===== src/rtl/hi_lo_ctrl.sv =====
// hi_lo_ctrl: HI/LO register file plus the sequencer that drives the
// 32-iteration restoring divider (LOAD -> 32x DIVU -> OUT -> capture).
module hi_lo_ctrl #(
    parameter logic [5:0] DIVU = 6'd27,
    parameter logic [5:0] MFHI = 6'd16,
    parameter logic [5:0] MTHI = 6'd17,
    parameter logic [5:0] MFLO = 6'd18,
    parameter logic [5:0] MTLO = 6'd19,
    parameter logic [5:0] OUT  = 6'd63,
    parameter int         ITER = 32
) (
    input  logic        clk,
    input  logic        reset,
    input  logic [5:0]  Signal,
    input  logic [31:0] writeData,
    input  logic [63:0] divResult,
    output logic [5:0]  divSignal,
    output logic        divLoad,
    output logic        busy,
    output logic        stall,
    output logic [31:0] dataOut,
    output logic [31:0] hi,
    output logic [31:0] lo
);

    localparam logic [1:0] S_IDLE = 2'd0;
    localparam logic [1:0] S_LOAD = 2'd1;
    localparam logic [1:0] S_RUN  = 2'd2;
    localparam logic [1:0] S_DONE = 2'd3;

    // Last RUN count; cnt stops here so it never wraps.
    localparam logic [5:0] LAST_CNT = 6'(ITER - 1);

    logic [1:0]  r_state;
    logic [5:0]  r_cnt;
    logic [31:0] r_hi;
    logic [31:0] r_lo;
    logic        w_busy;
    logic        w_ours;

    assign w_busy = (r_state != S_IDLE);
    // Codes this block owns; anything else passes through unstalled.
    assign w_ours = (Signal == DIVU) || (Signal == MFHI) || (Signal == MFLO) ||
                    (Signal == MTHI) || (Signal == MTLO);

    // Sequencer FSM, iteration counter and HI/LO registers.
    always_ff @(posedge clk or posedge reset) begin
        if (reset) begin
            r_state <= S_IDLE;
            r_cnt   <= 6'd0;
            r_hi    <= 32'd0;
            r_lo    <= 32'd0;
        end else begin
            case (r_state)
                S_IDLE: begin
                    if (Signal == DIVU) r_state <= S_LOAD;
                    if (Signal == MTHI) r_hi <= writeData;
                    if (Signal == MTLO) r_lo <= writeData;
                end
                S_LOAD: begin
                    r_cnt   <= 6'd0;
                    r_state <= S_RUN;
                end
                S_RUN: begin
                    if (r_cnt == LAST_CNT) begin
                        r_state <= S_DONE;
                    end else begin
                        r_cnt <= r_cnt + 6'd1;
                    end
                end
                default: begin
                    // DONE: divider is presenting OUT, capture remainder/quotient.
                    r_hi    <= divResult[63:32];
                    r_lo    <= divResult[31:0];
                    r_state <= S_IDLE;
                end
            endcase
        end
    end

    // Divider control decoded from state.
    always_comb begin
        divSignal = 6'd0;
        divLoad   = 1'b0;
        case (r_state)
            S_LOAD:  divLoad   = 1'b1;
            S_RUN:   divSignal = DIVU;
            S_DONE:  divSignal = OUT;
            default: ;
        endcase
    end

    // Read mux for MFHI/MFLO; reads are only served once the divide has landed.
    always_comb begin
        dataOut = 32'd0;
        if (!w_busy && Signal == MFHI) dataOut = r_hi;
        if (!w_busy && Signal == MFLO) dataOut = r_lo;
    end

    assign busy  = w_busy;
    assign stall = w_busy && w_ours;
    assign hi    = r_hi;
    assign lo    = r_lo;

endmodule


===== config.mk =====
export PLATFORM = ihp-sg13g2
export DESIGN_NAME = hi_lo_ctrl
export DESIGN_NICKNAME = d
export VERILOG_FILES = /design/src/rtl/hi_lo_ctrl.sv
export SDC_FILE = /design/constraint.sdc
export NUM_CORES = 1
export LEC_CHECK = 0
export BUFFER_PORTS_ARGS = -buffer_cell sg13g2_buf_2
export CAP_MARGIN = 15
export CORE_ASPECT_RATIO = 0.8
export CORE_MARGIN = 30
export CORE_UTILIZATION = 49
export DETAILED_ROUTE_END_ITERATION = 16
export GPL_ROUTABILITY_DRIVEN = 0
export GPL_TIMING_DRIVEN = 0
export PLACE_DENSITY = 0.82
export SLEW_MARGIN = 15
export SYNTH_ARGS = -nofsm -noshare
export SYNTH_HDL_FRONTEND = slang
export SYNTH_SLANG_ARGS = --single-unit

===== constraint.sdc =====
create_clock -name clk -period 2.2 [get_ports clk]
set_input_delay 0.11 -clock clk [delete_from_list [all_inputs] [get_ports clk]]
set_output_delay 0.11 -clock clk [all_outputs]
set_load 0.02 [all_outputs]

Word-level counts from Yosys, hierarchy flattened. Cells that the tools add are included.

Add/sub/neg operators: 1. Bitwise logic cells: 1. Muxes and demuxes: 13. Reduce and logical (&&, ||, !) cells: 16. Equality and inequality tests: 14.

Operators by type and width (number): $mux 32 (4); $pmux 32 s2 (2); $eq 6x5->1 const B (6); $pmux 6 s2 (2); $ne 2x2->1 const B (5); $reduce_and 2->1 (4); $add 6x1->6 const B (1); $mux 6 (1); $pmux 2 s3 (1); $eq 2x2->1 const B (2); $logic_or 1x1->1 (4); $mux 2 (2); $reduce_bool 2->1 (2); $logic_and 1x1->1 (3); $eq 2x1->1 const B (1); $logic_not 2->1 (1); $reduce_or 2->1 (1); $logic_not 1->1 (1); $mux 1 (1); $not 1->1 (1).

Output and inout port bits: 105. Register bits: 72.

Longest topological paths before layout.
Depth in word-level cells: 6. Depth in mapped cells: 7.

Worst setup path after synthesis. Ideal clock, no wire load.

Path type: reg2reg. From: reg r_state[1]. To: reg r_hi[19], in the netlist hi[19]. Path slack: 1.027 ns. Arrival time: 1.051 ns. Cell stages (with the launch flop): 8. Required time: 2.078 ns. Clock period less this slack: 1.173 ns. Library setup time: 0.122 ns. Cells stage by stage: dfrbpq_1 -> buf_4 -> or2_1 -> buf_4 -> buf_2 -> buf_2 -> mux2_1 -> mux2_1.

Longest elaborated chain between the ends: 4. Elaborated cells between the ends (all ways): 8.

RTL lines: start: declaration (line 34) `logic [1:0] r_state;`; start signal: assignment (line 49) `r_state <= S_IDLE;`; start signal: assignment (line 56) `if (Signal == DIVU) r_state <= S_LOAD;`; start signal: assignment (line 62) `r_state <= S_RUN;`; $eq 2x1->1 or $eq 2x2->1 (tied branches) (line 54) `case (r_state)`; $reduce_or 2->1 (no line); $not 1->1 (no line); $reduce_and 2->1 (no line); end signal: assignment (line 57) `if (Signal == MTHI) r_hi <= writeData;`; end signal: assignment (line 73) `r_hi <= divResult[63:32];`; end: declaration (line 36) `logic [31:0] r_hi;`.

Parallel ways exist; a longest one is shown, timed or not. A chain may end at the register's enable or synchronous reset.

Worst setup path in the final report.
From: reg r_state[0]. To: out stall.

Longest elaborated chain between the ends: 2.

RTL lines: $reduce_bool 2->1 (line 41) `assign w_busy = (r_state != S_IDLE);`; $logic_and 1x1->1 (line 101) `assign stall = w_busy && w_ours;`; end: declaration (line 20) `output logic stall,`.

No other way between the ends.

==> metrics <==
Clock Skew between 0.004 and 0.005 ns; Initial DRT Pass Iterations 4; critical path's slowest cell buf_1; number of diodes 0; Avg Inst Size Synth 19.9 um2; Well Taps 0; DR DRC count 0; pin count of the biggest net entering global routing 17; Placed Instances between 600 and 700; Initial Util 0.497; # IOs 209; RSZ-0062 raised after global routing no; min-delay worst type input port to flop; core region area 15100 um2; DP HPWL 19800 um; # fillers 751; crit start category flop; Critical Path, Cell by Cell buf_8 -> buf_1 -> or2_1 -> buf_4 -> buf_2 -> buf_1 -> buf_2 -> buf_2 -> o21ai_1 -> nor3_1 -> buf_2; CP endpoint kind primary output; Arr. time, crit path ~1.9 ns; Netlist cell types 25; Die H 171 um; detailed-route wire length per cell between 30 and 40 um; Slew @ Worst Pin 0.296 ns; Final Hold Viols 0; minimum clock period approximately 2.0 ns; initial drt markers 207; port buffer count 207; root buf cell buf_4; NumNets Final 746; DIE WIDTH 198 um; DP Area 9650 um2; commonest cells after routing, fill and taps aside buf_2 (213), mux2_1 (128), dfrbpq_1 (72), buf_1 (57), nor2_1 (38); global-route wire length before repair 32900 um; failing checks max-fanout violations; post-synthesis cell count around 380; total negative setup slack 0 ns; CTS buffer count 17; Max FO, Critical Path 8; YS warnings 1; Clk pin slew, worst setup/hold paths 0.03 ns; Core Rows 29; GRT Overall Usage 0.0912; Pwr per Cell Area 607 nW/um2; vias in the first global route ~4000; Final Cell Area approximately 10000 um2; reg2reg start r_state[0]; commonest non-fill, non-tap cell in the layout buf_2; CTS tree done; Critical Path Most Common Cell buf_2; final std cells w/o fill approximately 650; syn nets 482; sequential share of the synthesized area 0.470; share of layout cells above drive strength 1 0.373; clk sinks 72; Clock Latency Late Sink between 0.3 and 0.4 ns; Area Growth Syn to Fin 34.6%; # setup viols final 0; Leakage just under 0.4 uW; setup bufs post-CTS 0; die area 33900 um2; cell area after synthesis around 7500 um2; CP Data Required Time between 2 and 2.5 ns; status finished with violations; Max H-tree Level 4; Crit. Startpoint r_state[0]; highest clock rate ~500 MHz; worst-case clock buffer depth 2; hold_sp Signal[3]; Slew Limit Headroom 0.882; #FFs+latches synth 72; DRT antenna net count 0; Finished Core Util 0.669; drt total wl 23200 um; Max Slew Vio Count 0; max-fanout violation count 1; max incr delay on CP 0.22 ns; grt total ovfl 0; mean number of vias per cell 5.83; initial antenna violation count 0; type of the worst setup path flop to primary output; total number of vias 3779; Worst IR Drop VDD 5220 uV; fin crit share 0.909; max cap viols 0
[where the power goes]
part | internal [uW] | switching [uW]
logic | 1220 | 1110
clock network | 559 | 377
registers | 2580 | 284
[sequential cells by signal, summed over array words and instances (netlist names)]
name	flops
r_state	2
r_cnt	6
lo	32
hi	32
[cell type report]
class / count / area (um2) / area share
multi-input combinational: 265 / 3550 / 0.352
sequential: 72 / 3530 / 0.349
timing repair buffer: 245 / 2160 / 0.214
clock buffer: 17 / 392 / 0.0388
buffer: 35 / 392 / 0.0388
clock inverter: 8 / 43.5 / 0.00431
inverter: 6 / 32.7 / 0.00323
[per-layer routing]
metal / track usage / up-vias / wire [um]
Metal1: - / 1905 / -
Metal5: 0 / - / 0
Metal2: 0.230 / 1779 / 12600
Metal3: 0.140 / 95 / 9950
Metal4: 0.00503 / 0 / 640
[worst max-delay path, delay by kind of cell, from the launching register on]
family / cells / cell delay (ns)
buffers and inverters: 8 / 1.07
AND/OR/NAND/NOR: 2 / 0.21
flip-flops: 1 / 0.19
AO/OA/AOI/OAI: 1 / 0.07
[synthesized netlist by cell type]
cell / instances / area (um2)
a221oi_1: 4 / 58.1
nand3_1: 1 / 9.07
or4_1: 1 / 14.5
o21ai_1: 2 / 18.1
buf_4: 2 / 29.0
a22oi_1: 1 / 10.8
nor2_1: 38 / 276
buf_2: 5 / 45.4
a21oi_2: 2 / 29.0
dfrbpq_1: 72 / 3530
nand2_1: 3 / 21.8
nor3_1: 2 / 18.1
mux2_1: 128 / 2320
nor2b_1: 33 / 299
inv_1: 6 / 32.7
a21oi_1: 36 / 327
and2_1: 5 / 45.4
xor2_1: 1 / 14.5
buf_8: 7 / 165
nor4_1: 1 / 10.9
or2_1: 2 / 18.1
nor4_2: 1 / 21.8
buf_1: 21 / 152
nand4_1: 1 / 10.9
nand2b_1: 3 / 27.2
[timing repair]
item	in CTS	in global routing
hold endpoints to repair	0	1
hold buffers	0	1
endpoints found under the setup margin	0	1
gates resized for setup	0	1
[logic make-up (layout without fill, tap and decap cells)]
kind of cell	after synthesis	count (layout)	share of synthesized area
AOI/OAI and AO/OA	45	45	0.0590
and+or+nand+nor	91	91	0.103
xor gates and xnor gates	1	1	0.00193
muxes	128	128	0.309
buffers and inverters	41	311	0.0566
DFF	72	72	0.470
[path summary, 6_finish.rpt]
check	cells after the start	slack, ns	endpoint
max reg2reg	10	0.35	lo[0]
max	11	0.20	stall
min	5	0.05	r_state[0]
max in group asynchronous	5	1.45	lo[27]
min reg2reg	1	0.28	r_cnt[4]
min in group asynchronous	3	0.26	hi[19]
[stage by stage]
step | hold WS (ns) | setup WS, ns | total power (uW)
6_report | 0.0494 | 0.201 | 6130
5_1_grt | 0.0214 | 0.0373 | 6420
4_1_cts | 0.00628 | 0.0671 | 6170
3_5_place_dp | 0.274 | 0.378 | 5240
3_3_place_gp | 0.265 | 0.122 | 5110
2_1_floorplan | 0.238 | 0.628 | 4310
Note: power is estimated with default switching activity, not from simulation.
